**src/rtl/regfile_wb_arbiter_pkg.sv**
```systemverilog
// Shared types and widths for the register-file writeback arbiter.
// Contents: REG_ADDR_W/REG_DATA_W/REG_NUM, the wb_req_t writeback payload,
// and a helper that turns a register address into a one-hot mask.
package regfile_wb_arbiter_pkg;

   localparam int unsigned REG_ADDR_W = 5;
   localparam int unsigned REG_DATA_W = 32;
   localparam int unsigned REG_NUM    = 32;

   // Writeback payload carried by both ports and stored in the port-1 FIFO
   typedef struct packed {
      logic [REG_ADDR_W-1:0] addr;
      logic [REG_DATA_W-1:0] data;
   } wb_req_t;

   localparam int unsigned WB_REQ_W = $bits(wb_req_t);

   // One-hot register mask for a destination address
   function automatic logic [REG_NUM-1:0] reg_onehot(input logic [REG_ADDR_W-1:0] addr);
      reg_onehot = REG_NUM'(1) << addr;
   endfunction

endpackage

```
**src/rtl/regfile_wb_arbiter_if.sv**
```systemverilog
// Bus bundle for the writeback arbiter.
// Port 0 request (p0_valid/p0_ready/p0_addr/p0_data), port 1 request
// (p1_valid/p1_ready/p1_addr/p1_data), register-file write port
// (w_ena/w_addr/w_data) and hazard status (busy_mask/fifo_count).
// slave: the arbiter side; master: the pipeline/regfile side.
interface regfile_wb_arbiter_if
   import regfile_wb_arbiter_pkg::*;
#(
   parameter int unsigned P1_DEPTH = 2
);

   localparam int unsigned CNT_W = $clog2(P1_DEPTH) + 1;

   logic                  p0_valid;
   logic                  p0_ready;
   logic [REG_ADDR_W-1:0] p0_addr;
   logic [REG_DATA_W-1:0] p0_data;

   logic                  p1_valid;
   logic                  p1_ready;
   logic [REG_ADDR_W-1:0] p1_addr;
   logic [REG_DATA_W-1:0] p1_data;

   logic                  w_ena;
   logic [REG_ADDR_W-1:0] w_addr;
   logic [REG_DATA_W-1:0] w_data;

   logic [REG_NUM-1:0]    busy_mask;
   logic [CNT_W-1:0]      fifo_count;

   modport slave (
      input  p0_valid, p0_addr, p0_data,
      input  p1_valid, p1_addr, p1_data,
      output p0_ready, p1_ready,
      output w_ena, w_addr, w_data,
      output busy_mask, fifo_count
   );

   modport master (
      output p0_valid, p0_addr, p0_data,
      output p1_valid, p1_addr, p1_data,
      input  p0_ready, p1_ready,
      input  w_ena, w_addr, w_data,
      input  busy_mask, fifo_count
   );

endinterface

```
**src/rtl/regfile_wb_arbiter_wb_sync_fifo.sv**
```systemverilog
// Synchronous circular-buffer FIFO for buffered writeback requests.
// Ports: clk, rst (sync, active-high); push/wr_data in; pop in, rd_data out
// (head entry); full/empty/count status; entry_valid/entries expose every
// slot so the parent can derive hazard information from pending entries.
// Pushes while full and pops while empty are ignored.
module regfile_wb_arbiter_wb_sync_fifo #(
   parameter  int unsigned DEPTH = 2,
   parameter  int unsigned W     = 8,
   localparam int unsigned PTR_W = $clog2(DEPTH),
   localparam int unsigned CNT_W = $clog2(DEPTH) + 1
) (
   input  logic                      clk,
   input  logic                      rst,
   input  logic                      push,
   input  logic [W-1:0]              wr_data,
   input  logic                      pop,
   output logic [W-1:0]              rd_data,
   output logic                      full,
   output logic                      empty,
   output logic [CNT_W-1:0]          count,
   output logic [DEPTH-1:0]          entry_valid,
   output logic [DEPTH-1:0][W-1:0]   entries
);

   logic [DEPTH-1:0][W-1:0] mem;
   logic [PTR_W-1:0]        wr_ptr;
   logic [PTR_W-1:0]        rd_ptr;
   logic                    do_push;
   logic                    do_pop;

   assign full    = (count == CNT_W'(DEPTH));
   assign empty   = (count == '0);
   assign do_push = push && !full;
   assign do_pop  = pop && !empty;
   assign rd_data = mem[rd_ptr];
   assign entries = mem;

   // Storage: no reset needed, validity is tracked separately
   always_ff @(posedge clk) begin
      if (do_push) begin
         mem[wr_ptr] <= wr_data;
      end
   end

   // Pointers wrap naturally since DEPTH is a power of two
   always_ff @(posedge clk) begin
      if (rst) begin
         wr_ptr      <= '0;
         rd_ptr      <= '0;
         count       <= '0;
         entry_valid <= '0;
      end else begin
         if (do_push) begin
            wr_ptr              <= wr_ptr + PTR_W'(1);
            entry_valid[wr_ptr] <= 1'b1;
         end
         if (do_pop) begin
            rd_ptr              <= rd_ptr + PTR_W'(1);
            entry_valid[rd_ptr] <= 1'b0;
         end
         count <= count + CNT_W'(do_push) - CNT_W'(do_pop);
      end
   end

endmodule

```
**src/rtl/regfile_wb_arbiter.sv**
```systemverilog
// Shares the register file's single write port between the in-order pipeline
// writeback (port 0, priority) and a long-latency unit (port 1, buffered in a
// FIFO and drained when port 0 is idle). Publishes busy_mask of registers with
// writes still pending in the FIFO.
// Ports: clk, rst (sync, active-high), bus (regfile_wb_arbiter_if.slave).
// Optional: define REGFILE_WB_STARVE_GUARD_EN to throttle port 0 for one cycle
// after the FIFO head has been blocked STARVE_LIMIT consecutive cycles.
module regfile_wb_arbiter
   import regfile_wb_arbiter_pkg::*;
#(
   parameter int unsigned P1_DEPTH     = 2,
   parameter int unsigned STARVE_LIMIT = 4
) (
   input  logic                 clk,
   input  logic                 rst,
   regfile_wb_arbiter_if.slave  bus
);

   localparam int unsigned CNT_W = $clog2(P1_DEPTH) + 1;

   if (P1_DEPTH < 2 || (P1_DEPTH & (P1_DEPTH - 1)) != 0 || STARVE_LIMIT < 1) begin : g_param_check
      $error("regfile_wb_arbiter: P1_DEPTH must be a power of two >= 2 and STARVE_LIMIT >= 1");
   end

   wb_req_t                          p1_req;
   wb_req_t                          head;
   wb_req_t                          slot;
   logic                             slot_valid;
   logic                             full;
   logic                             empty;
   logic                             p0_fire;
   logic                             push;
   logic                             pop;
   logic                             throttle;
   logic [CNT_W-1:0]                 count;
   logic [P1_DEPTH-1:0]              entry_valid;
   logic [P1_DEPTH-1:0][WB_REQ_W-1:0] entries;
   logic [REG_NUM-1:0]               busy;

   logic                             w_ena_q;
   logic [REG_ADDR_W-1:0]            w_addr_q;
   logic [REG_DATA_W-1:0]            w_data_q;

`ifdef REGFILE_WB_STARVE_GUARD_EN
   localparam int unsigned STARVE_W = $clog2(STARVE_LIMIT + 1);
   logic [STARVE_W-1:0] starve_cnt;

   // Counts consecutive cycles the FIFO head waited; a throttle cycle always pops
   always_ff @(posedge clk) begin
      if (rst || pop || empty) begin
         starve_cnt <= '0;
      end else begin
         starve_cnt <= starve_cnt + STARVE_W'(1);
      end
   end

   assign throttle = (starve_cnt == STARVE_W'(STARVE_LIMIT));
`else
   assign throttle = 1'b0;
`endif

   assign bus.p0_ready = !rst && !throttle;
   assign bus.p1_ready = !rst && !full;

   assign p0_fire = bus.p0_valid && bus.p0_ready;
   assign push    = bus.p1_valid && bus.p1_ready;
   // Empty is registered, so a freshly pushed entry cannot drain the same cycle
   assign pop     = !rst && !p0_fire && !empty;

   assign p1_req = '{addr: bus.p1_addr, data: bus.p1_data};

   regfile_wb_arbiter_wb_sync_fifo #(
      .DEPTH (P1_DEPTH),
      .W     (WB_REQ_W)
   ) u_fifo (
      .clk         (clk),
      .rst         (rst),
      .push        (push),
      .wr_data     (p1_req),
      .pop         (pop),
      .rd_data     (head),
      .full        (full),
      .empty       (empty),
      .count       (count),
      .entry_valid (entry_valid),
      .entries     (entries)
   );

   // Write-port grant: port 0 first, then the FIFO head
   always_comb begin
      slot_valid = 1'b0;
      slot       = '0;
      if (p0_fire) begin
         slot_valid = 1'b1;
         slot       = '{addr: bus.p0_addr, data: bus.p0_data};
      end else if (pop) begin
         slot_valid = 1'b1;
         slot       = head;
      end
   end

   // Registered write port; r0 slots are consumed without a write
   always_ff @(posedge clk) begin
      if (rst) begin
         w_ena_q  <= 1'b0;
         w_addr_q <= '0;
         w_data_q <= '0;
      end else begin
         w_ena_q <= slot_valid && (slot.addr != '0);
         if (slot_valid && (slot.addr != '0)) begin
            w_addr_q <= slot.addr;
            w_data_q <= slot.data;
         end
      end
   end

   // Pending-write hazard mask over all valid FIFO entries
   always_comb begin
      wb_req_t ent;
      busy = '0;
      ent  = '0;
      for (int unsigned i = 0; i < P1_DEPTH; i++) begin
         ent = entries[i];
         if (entry_valid[i]) begin
            busy = busy | reg_onehot(ent.addr);
         end
      end
      busy[0] = 1'b0;
   end

   assign bus.w_ena      = w_ena_q;
   assign bus.w_addr     = w_addr_q;
   assign bus.w_data     = w_data_q;
   assign bus.busy_mask  = busy;
   assign bus.fifo_count = count;

endmodule
```
**src/flat_wrapper.sv**
```systemverilog
// flat-port wrapper written by rule: the top's interface ports become plain ports
module regfile_wb_arbiter_flat import regfile_wb_arbiter_pkg::*;
#(
   parameter int unsigned P1_DEPTH     = 2,
   parameter int unsigned STARVE_LIMIT = 4
)
  (clk, rst, bus_p0_valid, bus_p0_addr, bus_p0_data, bus_p1_valid, bus_p1_addr, bus_p1_data, bus_p0_ready, bus_p1_ready, bus_w_ena, bus_w_addr, bus_w_data, bus_busy_mask, bus_fifo_count);
  regfile_wb_arbiter_if #(.P1_DEPTH(P1_DEPTH)) bus_i ();
  input  logic clk;
  input  logic rst;
  input wire logic [$bits(bus_i.p0_valid)-1:0] bus_p0_valid;
  input wire logic [$bits(bus_i.p0_addr)-1:0] bus_p0_addr;
  input wire logic [$bits(bus_i.p0_data)-1:0] bus_p0_data;
  input wire logic [$bits(bus_i.p1_valid)-1:0] bus_p1_valid;
  input wire logic [$bits(bus_i.p1_addr)-1:0] bus_p1_addr;
  input wire logic [$bits(bus_i.p1_data)-1:0] bus_p1_data;
  output wire logic [$bits(bus_i.p0_ready)-1:0] bus_p0_ready;
  output wire logic [$bits(bus_i.p1_ready)-1:0] bus_p1_ready;
  output wire logic [$bits(bus_i.w_ena)-1:0] bus_w_ena;
  output wire logic [$bits(bus_i.w_addr)-1:0] bus_w_addr;
  output wire logic [$bits(bus_i.w_data)-1:0] bus_w_data;
  output wire logic [$bits(bus_i.busy_mask)-1:0] bus_busy_mask;
  output wire logic [$bits(bus_i.fifo_count)-1:0] bus_fifo_count;
  assign bus_i.p0_valid = bus_p0_valid;
  assign bus_i.p0_addr = bus_p0_addr;
  assign bus_i.p0_data = bus_p0_data;
  assign bus_i.p1_valid = bus_p1_valid;
  assign bus_i.p1_addr = bus_p1_addr;
  assign bus_i.p1_data = bus_p1_data;
  assign bus_p0_ready = bus_i.p0_ready;
  assign bus_p1_ready = bus_i.p1_ready;
  assign bus_w_ena = bus_i.w_ena;
  assign bus_w_addr = bus_i.w_addr;
  assign bus_w_data = bus_i.w_data;
  assign bus_busy_mask = bus_i.busy_mask;
  assign bus_fifo_count = bus_i.fifo_count;
  regfile_wb_arbiter #(.P1_DEPTH(P1_DEPTH), .STARVE_LIMIT(STARVE_LIMIT)) u_core (.clk(clk), .rst(rst), .bus(bus_i));
endmodule
```
**config.mk**
```make
export PLATFORM = asap7
export DESIGN_NAME = regfile_wb_arbiter_flat
export DESIGN_NICKNAME = d
export VERILOG_FILES = /design/src/rtl/regfile_wb_arbiter_pkg.sv /design/src/rtl/regfile_wb_arbiter_if.sv /design/src/rtl/regfile_wb_arbiter_wb_sync_fifo.sv /design/src/rtl/regfile_wb_arbiter.sv /design/src/flat_wrapper.sv
export SDC_FILE = /design/constraint.sdc
export NUM_CORES = 1
export LEC_CHECK = 0
export ABC_AREA = 1
export BUFFER_PORTS_ARGS = -buffer_cell BUFx4_ASAP7_75t_R
export CAP_MARGIN = 10
export CELL_PAD_IN_SITES_DETAIL_PLACEMENT = 1
export CELL_PAD_IN_SITES_GLOBAL_PLACEMENT = 2
export CORE_MARGIN = 1
export CORE_UTILIZATION = 30
export CORNER = BC
export CTS_CLUSTER_DIAMETER = 8
export DETAILED_ROUTE_END_ITERATION = 8
export GPL_TIMING_DRIVEN = 0
export HOLD_SLACK_MARGIN = 2.0
export PLACE_DENSITY = 0.75
export SLEW_MARGIN = 40
export SYNTH_ARGS = -nofsm -noshare
export SYNTH_HDL_FRONTEND = slang
export SYNTH_SLANG_ARGS = --single-unit
export TNS_END_PERCENT = 100
```
**constraint.sdc**
```tcl
# times in ps, capacitances in fF
create_clock -name clk -period 230 [get_ports clk]
set_clock_uncertainty 10 [all_clocks]
set_input_delay 11.5 -clock clk [delete_from_list [all_inputs] [get_ports clk]]
set_output_delay 11.5 -clock clk [all_outputs]
set_load 2 [all_outputs]
```
==> metrics, run 1 <==
unrepaired setup endpoints after global routing yes; Max Slew Vio Count 0; worst min-delay path category in2reg; max_slew headroom 0.7997; most common flop cell mapped by yosys DFFHQNx1; Yosys cell types 26; Routed M2 length 1166 um; GPL Wtd Cong 0.5728; net count after synthesis 839; post-synthesis cell count 761; Achievable Freq 4426 MHz; TritonRoute pass-1 iters 4; area fraction in compound gates after synthesis 0.2910; root buffer cell BUFx4; post-synthesis adder-cell area fraction 0; largest net degree at the start of global routing 17; Critical Path Fanout Max 4; CP Cell Sequence BUFx6f -> AND3x1 -> AND2x2 -> AO32x1 -> BUFx4; Internal 0.002221 W; Remaining DRCs 0; M4 wire len 154 um; Critical Path AT 204 ps; largest family of logic cells by synthesized area compound AO/OA/AOI/OAI gates; CP bufs+invs 2; CTS max path bufs 2; dpl hpwl 1946 um; YS warnings 1; crit path kind reg2out; # Max-Cap Violations 0; WL final 2823 um; Reg power frac 0.367; sequential share of the synthesized area 0.3658; CP max stage cell DFFHQNx2; commonest non-fill, non-tap cell in the layout BUFx2; Least-Margin Pin Slew 64.10 ps; total CTS buffers 17; number of global-route vias before repair 8086; syn_area_per_cell 0.1236 um^2; overall fraction of global-route tracks in use 0.08499; Net Sw Frac 0.3244; # setup viols final 0; maximum VDD drop 6.994 mV; Layout Utilization 0.4671; Via-to-Cell Ratio 6.224; CTS tree done; first-pass GRT wire length 4106 um; synthesis-to-layout area growth 53.90%; Min Clock Period, post-route 225.9 ps; Diodes inserted 0; grt ovf 0; port bufs 150; Critical Path Max Stage Delay 49 ps; boundary pin count 152; reg-to-reg startpoint u_core.u_fifo.rd_ptr$_SDFFE_PP0P_; CTS H-tree lvls 4; die height 19.71 um; via count 8639; CTS Sinks 118; status finished clean; ys async rst share 0; Power Density 22710 mW/mm^2; routed wire length on M3 1377 um; worst setup path start u_core.u_fifo.entries[32]$_DFFE_PP_; nets@finish 1323; simple-gate share of the synthesized area 0.2378; Initial Util 0.3035; CP top delay family flip-flops; Detail Route Antenna Nets 0; Worst-Skew Late Latency 63 ps; Die X 19.71 um; Yosys reg bits 118; routed len/inst 2.034 um; Worst Setup End Kind primary output; Sw Pwr 0.001066 W; clock power share 0.300; core footprint 309.9 um^2; Post-Syn Area 94.06 um^2; Final period util 0.9823; Iter 0 DRT Violations 202; CP startpoint kind flop; Final Hold Violating Endpoints 0; die area 388.3 um^2; xor/xnor share of the synthesized area 0.003410; hold wc startpoint bus_p1_data[17]; share of power burned in combinational logic 0.333; WP data required 209 ps; Post-Layout Cell Count 1388; row count 65; clock-pin slew on the worst setup and hold paths 14 ps; Placed Cells 1041; Lkg Pwr 90.48 nW; fraction of layout cells with a size suffix above 1 0.4833; commonest non-fill, non-tap cells in the layout BUFx2, BUFx4, NOR2x1
-- flip-flops by register name, summed over array words and instances (netlist names) --
register / cells
u_core.u_fifo.count: 2
u_core.u_fifo.rd_ptr: 1
u_core.u_fifo.entries: 74
u_core.bus.w_ena: 1
u_core.bus.w_data: 32
u_core.u_fifo.wr_ptr: 1
u_core.u_fifo.entry_valid: 2
u_core.bus.w_addr: 5
-- worst reg2reg max path: cells and delay by family, from the launching register on --
family	cells	stage delay, ps
AOI/OAI and AO/OA	3	44
buffers and inverters	4	97
DFF	1	34
and+or+nand+nor	2	26
-- routing by layer --
layer  GRT usage  vias to the layer above  part of all wire
M7             0                        -                 0
M6             0                        0                 0
M5       0.03505                        0             0.044
M4       0.01874                      121             0.055
M3        0.1663                      382              0.49
M2        0.1946                     4619              0.41
M1             -                     3517                 -
-- cell type report --
class | instances | area, um^2
multi-input combinational | 484 | 51.06
buffer | 62 | 5.613
tap | 130 | 3.791
tie | 1 | 0.04374
clock inverter | 12 | 2.100
timing repair buffer | 465 | 38.86
fill | 2206 | 165.1
inverter | 96 | 4.432
sequential | 118 | 34.50
clock buffer | 20 | 4.359
-- power by group through the flow --
stage,clock [W],sequential (W),combinational (W)
after floorplan,0,0.00122,0.000685
after global placement,0,0.00123,0.000855
after detailed placement,0,0.00123,0.000860
after CTS,0.000997,0.00121,0.00101
after global routing,0.00102,0.00122,0.00114
final,0.000988,0.00121,0.00109
-- path summary, 6_finish.rpt --
path	slack (ps)	cells past startpoint	end
min	5	6	u_core.u_fifo.entries[17]$_DFFE_PP_
max	4	5	bus_busy_mask[12]
max reg2reg	7	9	u_core.bus.w_data[26]$_SDFFE_PP0P_
min reg2reg	40	2	u_core.u_fifo.entries[24]$_DFFE_PP_
-- metrics by stage --
stage | TNS, ps | setup slack, ps | hold WS (ps) | cell area [um^2] | power [W]
after detailed placement | -185.6 | -8.547 | 23.36 | 113.2 | 0.002089
after CTS | 0 | 0.6578 | -28.96 | 137.1 | 0.003217
after floorplan | 0 | 15.60 | 5.078 | 94.06 | 0.001900
after global routing | -18.84 | -3.512 | 2.478 | 144.8 | 0.003384
after global placement | -135.1 | -6.069 | 23.20 | 113.2 | 0.002083
final | 0 | 4.068 | 5.072 | 144.8 | 0.003288
-- cells by family (layout without fill, tap and decap cells) --
kind of cell	Yosys count	after routing
AO/OA/AOI/OAI	258	258
XOR/XNOR	2	2
buffers and inverters	158	655
flip-flops	118	118
other	1	1
AND/OR/NAND/NOR	224	224
-- synth_stat cells, types with 22 or more instances --
| cell type | instances | area, um^2 |
|---|---|---|
| NOR2x1 | 127 | 11.11 |
| DFFHQNx1 | 118 | 34.41 |
| AO21x1 | 106 | 9.273 |
| INVx1 | 94 | 4.112 |
| AOI21x1 | 44 | 5.132 |
| BUFx2 | 40 | 2.916 |
| OAI21x1 | 37 | 4.316 |
| NAND3x1 | 36 | 5.774 |
| AO22x1 | 32 | 4.199 |
| AO32x1 | 31 | 3.616 |
| NAND2x1 | 25 | 2.187 |
| AND3x1 | 22 | 1.925 |
-- what timing repair did --
item                                   4_1_cts  5_1_grt
resized for setup                           13       45
hold buffers                               218       72
setup endpoints to repair                   58       88
pin swaps                                    2        7
setup buffers                               15       10
endpoints found under the hold margin      117       32
Note: power is estimated with default switching activity, not from simulation.
==> run 2, diff against run 1 <==
--- a/config.mk
+++ b/config.mk
@@ -10,7 +10,7 @@
 export CAP_MARGIN = 10
 export CELL_PAD_IN_SITES_DETAIL_PLACEMENT = 1
 export CELL_PAD_IN_SITES_GLOBAL_PLACEMENT = 2
-export CORE_MARGIN = 1
+export CORE_MARGIN = 1.5
 export CORE_UTILIZATION = 30
 export CORNER = BC
 export CTS_CLUSTER_DIAMETER = 8
==> run 2 against run 1 <==
Net effect:
- core utilization down 0.27 points
- design area down 0.57%
- sequential cell count unchanged
- maximum frequency up 0.17%
- clock-buffer cell count down 3
- first-iteration DRC count down 20%
- wire length up 4.4%
- sequential share of layout area up 0.12 points
- worst hold slack worse by 0.85 ps
- critical endpoint unchanged
- largest power group unchanged
- highest routed layer unchanged
==> metrics, run 2 (synthesized netlist as in run 1, its figures left out) <==
Least-Margin Pin Slew 63.56 ps; design area 143.9 um^2; max_slew headroom 0.8014; fraction of layout cells with a size suffix above 1 0.4822; Die X 20.71 um; max FFs per register 74; Worst-Skew Late Latency 62 ps; crit path kind reg2out; WL final 2947 um; Via-to-Cell Ratio 6.250; CTS Sinks 118; Final WS setup 4.455 ps; Iter 0 DRT Violations 161; grt ovf 0; Remaining DRCs 0; DR top layer M5; row count 65; port bufs 150; routed len/inst 2.119 um; Initial Util 0.3035; via count 8694; unrepaired setup endpoints after global routing yes; root buffer cell BUFx4; Final Hold Violating Endpoints 0; largest net degree at the start of global routing 17; die area 428.7 um^2; worst hold slack 4.224 ps; CTS H-tree lvls 4; CP startpoint kind flop; CTS tree done; routed wire length on M3 1427 um; synthesis-to-layout area growth 53.01%; Min Clock Period, post-route 225.5 ps; first-pass GRT wire length 4302 um; Worst Setup End Kind primary output; Diodes inserted 0; total CTS buffers 17; # setup viols final 0; overall fraction of global-route tracks in use 0.07908; WP data required 209 ps; commonest non-fill, non-tap cells in the layout BUFx2, BUFx4, NOR2x1; number of global-route vias before repair 8097; Final period util 0.9806; Detail Route Antenna Nets 0; GPL Wtd Cong 0.5519; Critical Path AT 204 ps; Power Density 22090 mW/mm^2; # Max-Cap Violations 0; Lkg Pwr 90.26 nW; commonest non-fill, non-tap cell in the layout BUFx2; maximum VDD drop 6.582 mV; TritonRoute pass-1 iters 4; boundary pin count 152; dpl hpwl 2026 um; Routed M2 length 1214 um; nets@finish 1326; M4 wire len 148 um; Critical Path Fanout Max 4; placed cell areas 113.2 um^2; CTS max path bufs 2; Achievable Freq 4434 MHz; clock-pin slew on the worst setup and hold paths 14 ps; core footprint 309.9 um^2; worst min-delay path category in2reg; Setup WS pre-CTS -8.520 ps; setup TNS 0 ps; Layout Utilization 0.4644; Max Slew Vio Count 0; die height 20.71 um; status finished clean
## run 2: cell count changes in the layout (fill, tap and decap cells not counted), moves of 2 or more
cell      before  now
DFFHQNx1     112  114
DFFHQNx2       6    4
BUFx2        321  323
BUFx24         2    0
INVx6          2    6
BUFx3         42   39
BUFx6f        10   12
INVx3          6    8
## run 2: cell type report
cell class                      count  area, um^2
Fill cell                        2216       166.0
Inverter                           96       4.447
Tap cell                          130       3.791
Clock inverter                     15       1.925
Buffer                             62       5.759
Sequential cell                   118       34.47
Timing Repair Buffer              468       39.10
Multi-Input combinational cell    484       51.02
Clock buffer                       17       3.368
Tie cell                            1     0.04374
## run 2: power by group
group / switching [W] / internal (W)
sequential: 0.000135 / 0.00107
combinational: 0.000526 / 0.000574
clock: 0.000415 / 0.000459
total: 0.00108 / 0.00210
## run 2: layer usage
layer | up-vias | global-route usage
M4 | 147 | 0.01754
M7 | - | 0
M6 | 0 | 0
M5 | 0 | 0.03439
M1 | 3523 | -
M3 | 362 | 0.1533
M2 | 4662 | 0.1811
## run 2: what timing repair did
item / 4_1_cts / 5_1_grt
setup buffers: 10 / 14
cloned: 0 / 1
setup endpoints to repair: 58 / 75
pin swaps: 1 / 10
endpoints found under the hold margin: 117 / 31
resized for setup: 11 / 54
hold buffers: 217 / 76
## run 2: final timing paths
check	from	end	slack, ps	cells after the start
max reg2reg	u_core.u_fifo.rd_ptr$_SDFFE_PP0P_	u_core.bus.w_data[24]$_SDFFE_PP0P_	5	9
min reg2reg	u_core.u_fifo.entries[41]$_DFFE_PP_	u_core.u_fifo.entries[41]$_DFFE_PP_	40	2
max	u_core.u_fifo.entries[33]$_DFFE_PP_	bus_busy_mask[12]	4	5
min	rst	u_core.u_fifo.count[1]$_SDFF_PP0_	4	7
## run 2: per-stage QoR
| step | std cells | power [W] |
|---|---|---|
| floorplan | 761 | 0.001900 |
| global placement | 1041 | 0.002083 |
| detailed placement | 1041 | 0.002089 |
| CTS | 1300 | 0.003087 |
| global route | 1391 | 0.003271 |
| finish | 1391 | 0.003179 |
## run 2: worst max-delay path, stage by stage (launching register included)
cell and delay, ps:
DFFHQNx2 49, BUFx6f 18, AND3x4 20, AND2x2 15, AO32x1 23, BUFx4f 15
==> run 3, diff against run 2 <==
--- a/config.mk
+++ b/config.mk
@@ -21,5 +21,7 @@
 export SLEW_MARGIN = 40
 export SYNTH_ARGS = -nofsm -noshare
 export SYNTH_HDL_FRONTEND = slang
+export SYNTH_HIERARCHICAL = 1
+export SYNTH_MINIMUM_KEEP_SIZE = 0
 export SYNTH_SLANG_ARGS = --single-unit
 export TNS_END_PERCENT = 100
==> run 3 against run 2 <==
Net effect:
- critical path depth is 5 higher
- wire length decreased by 0.71%
- sequential share of layout area fell by 0.96 points
- core utilization grew 1.6 points
==> metrics, run 3 <==
total CTS buffers 17; Die X 20.81 um; die area 432.9 um^2; Achievable Freq 4379 MHz; Power Density 21180 mW/mm^2; Lkg Pwr 98.30 nW; Min Clock Period, post-route 228.4 ps; Placed Cells 1043; CTS max path bufs 2; Post-Syn Area 95.12 um^2; GRT Max-Usage Layer M2; crit path kind reg2reg; CP Cell Sequence BUFx6f -> AND2x2 -> NOR2x2 -> NAND2x2 -> OAI21x1 -> BUFx6f -> NOR3x2 -> BUFx6f -> NAND3x1 -> AOI21x1; max_slew headroom 0.8479; nets@finish 1318; Final Hold Violating Endpoints 0; Critical Path Fanout Max 6; port bufs 150; grt ovf 0; # Max-Cap Violations 0; Diodes inserted 0; boundary pin count 152; # setup viols final 0; Via-to-Cell Ratio 6.371; Initial Util 0.3051; post-synthesis cell count 763; Worst Setup End Kind flop; CP max stage cell DFFHQNx1; Post-Layout Cell Count 1383; overall fraction of global-route tracks in use 0.07929; overall power 0.003171 W; CP startpoint kind flop; status finished clean; unrepaired setup endpoints after global routing yes; most used cell, CP BUFx6f; via count 8811; net count after synthesis 841; TritonRoute pass-1 iters 4; WP data required 269 ps; CP bufs+invs 3; Least-Margin Pin Slew 48.68 ps; M4 Use GR 0.01919; largest net degree at the start of global routing 17; YS warnings 34; worst min-delay path category in2reg; row count 65; core footprint 311.8 um^2; WL final 2926 um; syn_area_per_cell 0.1247 um^2; die height 20.81 um; Layout Utilization 0.4802; Worst-Skew Late Latency 62 ps; maximum VDD drop 6.476 mV; fraction of layout cells with a size suffix above 1 0.5028; Iter 0 DRT Violations 191; synthesis-to-layout area growth 57.42%; commonest non-fill, non-tap cells in the layout BUFx2, BUFx4, NOR2x1; Critical Path AT 267 ps; CTS H-tree lvls 4; max FFs per register 74; root buffer cell BUFx4; Max Slew Vio Count 0; Detail Route Antenna Nets 0; M2 GRT Util 0.1865; setup TNS 0 ps; routed len/inst 2.116 um; clock-pin slew on the worst setup and hold paths 12 ps; commonest non-fill, non-tap cell in the layout BUFx2; Remaining DRCs 0; first-pass GRT wire length 4358 um; number of global-route vias before repair 8319; Critical Path Max Stage Delay 39 ps; CTS Sinks 118; GPL Wtd Cong 0.5582; dpl hpwl 2048 um; CP top delay family simple AND/OR/NAND/NOR gates; Final period util 0.9929; CTS tree done; M3 Use GR 0.1521
[run 3: changes by cell type in the layout (fill, tap and decap cells not counted), sizes merged, moves of 6 or more]
cell / change
AO21: +6
AO32: +32
OA21: -7
AO22: -32
AND2: +6
NAND2: -13
BUF: -10
INV: +11
[run 3: worst paths after layout]
kind                                     start                                 end  slack (ps)  depth (start not counted)
max reg2reg  u_core/u_fifo/count[1]$_SDFF_PP0_  u_core/bus.w_data[28]$_SDFFE_PP0P_           2                         10
min                               bus_p0_valid  u_core/bus.w_data[16]$_SDFFE_PP0P_           3                          6
min reg2reg  u_core/bus.w_addr[4]$_SDFFE_PP0P_   u_core/bus.w_addr[4]$_SDFFE_PP0P_          37                          3
max          u_core/u_fifo/count[1]$_SDFF_PP0_  u_core/bus.w_data[28]$_SDFFE_PP0P_           2                         10
[run 3: stage by stage]
stage | worst slack, ps | instance area [um^2] | hold WS, ps
2_1_floorplan | 0.2667 | 95.57 | 5.077
3_3_place_gp | -26.54 | 114.7 | 23.26
3_5_place_dp | -25.69 | 114.7 | 23.38
4_1_cts | 0.7165 | 141.7 | -29.13
5_1_grt | -6.763 | 149.7 | 2.644
6_report | 1.632 | 149.7 | 3.080
[run 3: cell type report]
class / instances / area, um^2
tie: 1 / 0.04374
clock inverter: 10 / 1.341
sequential: 118 / 34.42
buffer: 57 / 6.969
fill: 2149 / 162.1
tap: 130 / 3.791
clock buffer: 22 / 4.870
timing repair buffer: 458 / 39.63
inverter: 112 / 5.365
multi-input combinational: 475 / 53.30
[run 3: worst register-to-register path: stages (launching register included)]
cell	delay, ps
DFFHQNx1	39
BUFx6f	15
AND2x2	19
NOR2x2	12
NAND2x2	18
OAI21x1	17
BUFx6f	19
NOR3x2	21
BUFx6f	28
NAND3x1	10
AOI21x1	9
[run 3: metal layers]
metal  vias to the layer above  routed length (um)
M7                           -                   0
M2                        4741                1209
M1                        3516                   -
M3                         433                1392
M4                         121                 192
M5                           0                 133
M6                           0                   0
[run 3: where the power goes]
part | total [W] | switching [W] | internal, W | leakage [nW]
registers | 0.00115 | 0.000115 | 0.00103 | 18.7
clock network | 0.00101 | 0.000377 | 0.000629 | 5.42
logic | 0.00102 | 0.000487 | 0.000531 | 74.2
total | 0.00317 | 0.000979 | 0.00219 | 98.3
[run 3: repair_timing]
item	in CTS	in global routing
pin swaps	7	21
setup buffers	31	11
resized for setup	41	73
gates cloned	6	3
hold endpoints to repair	117	17
setup endpoints to repair	108	119
hold buffers	223	36
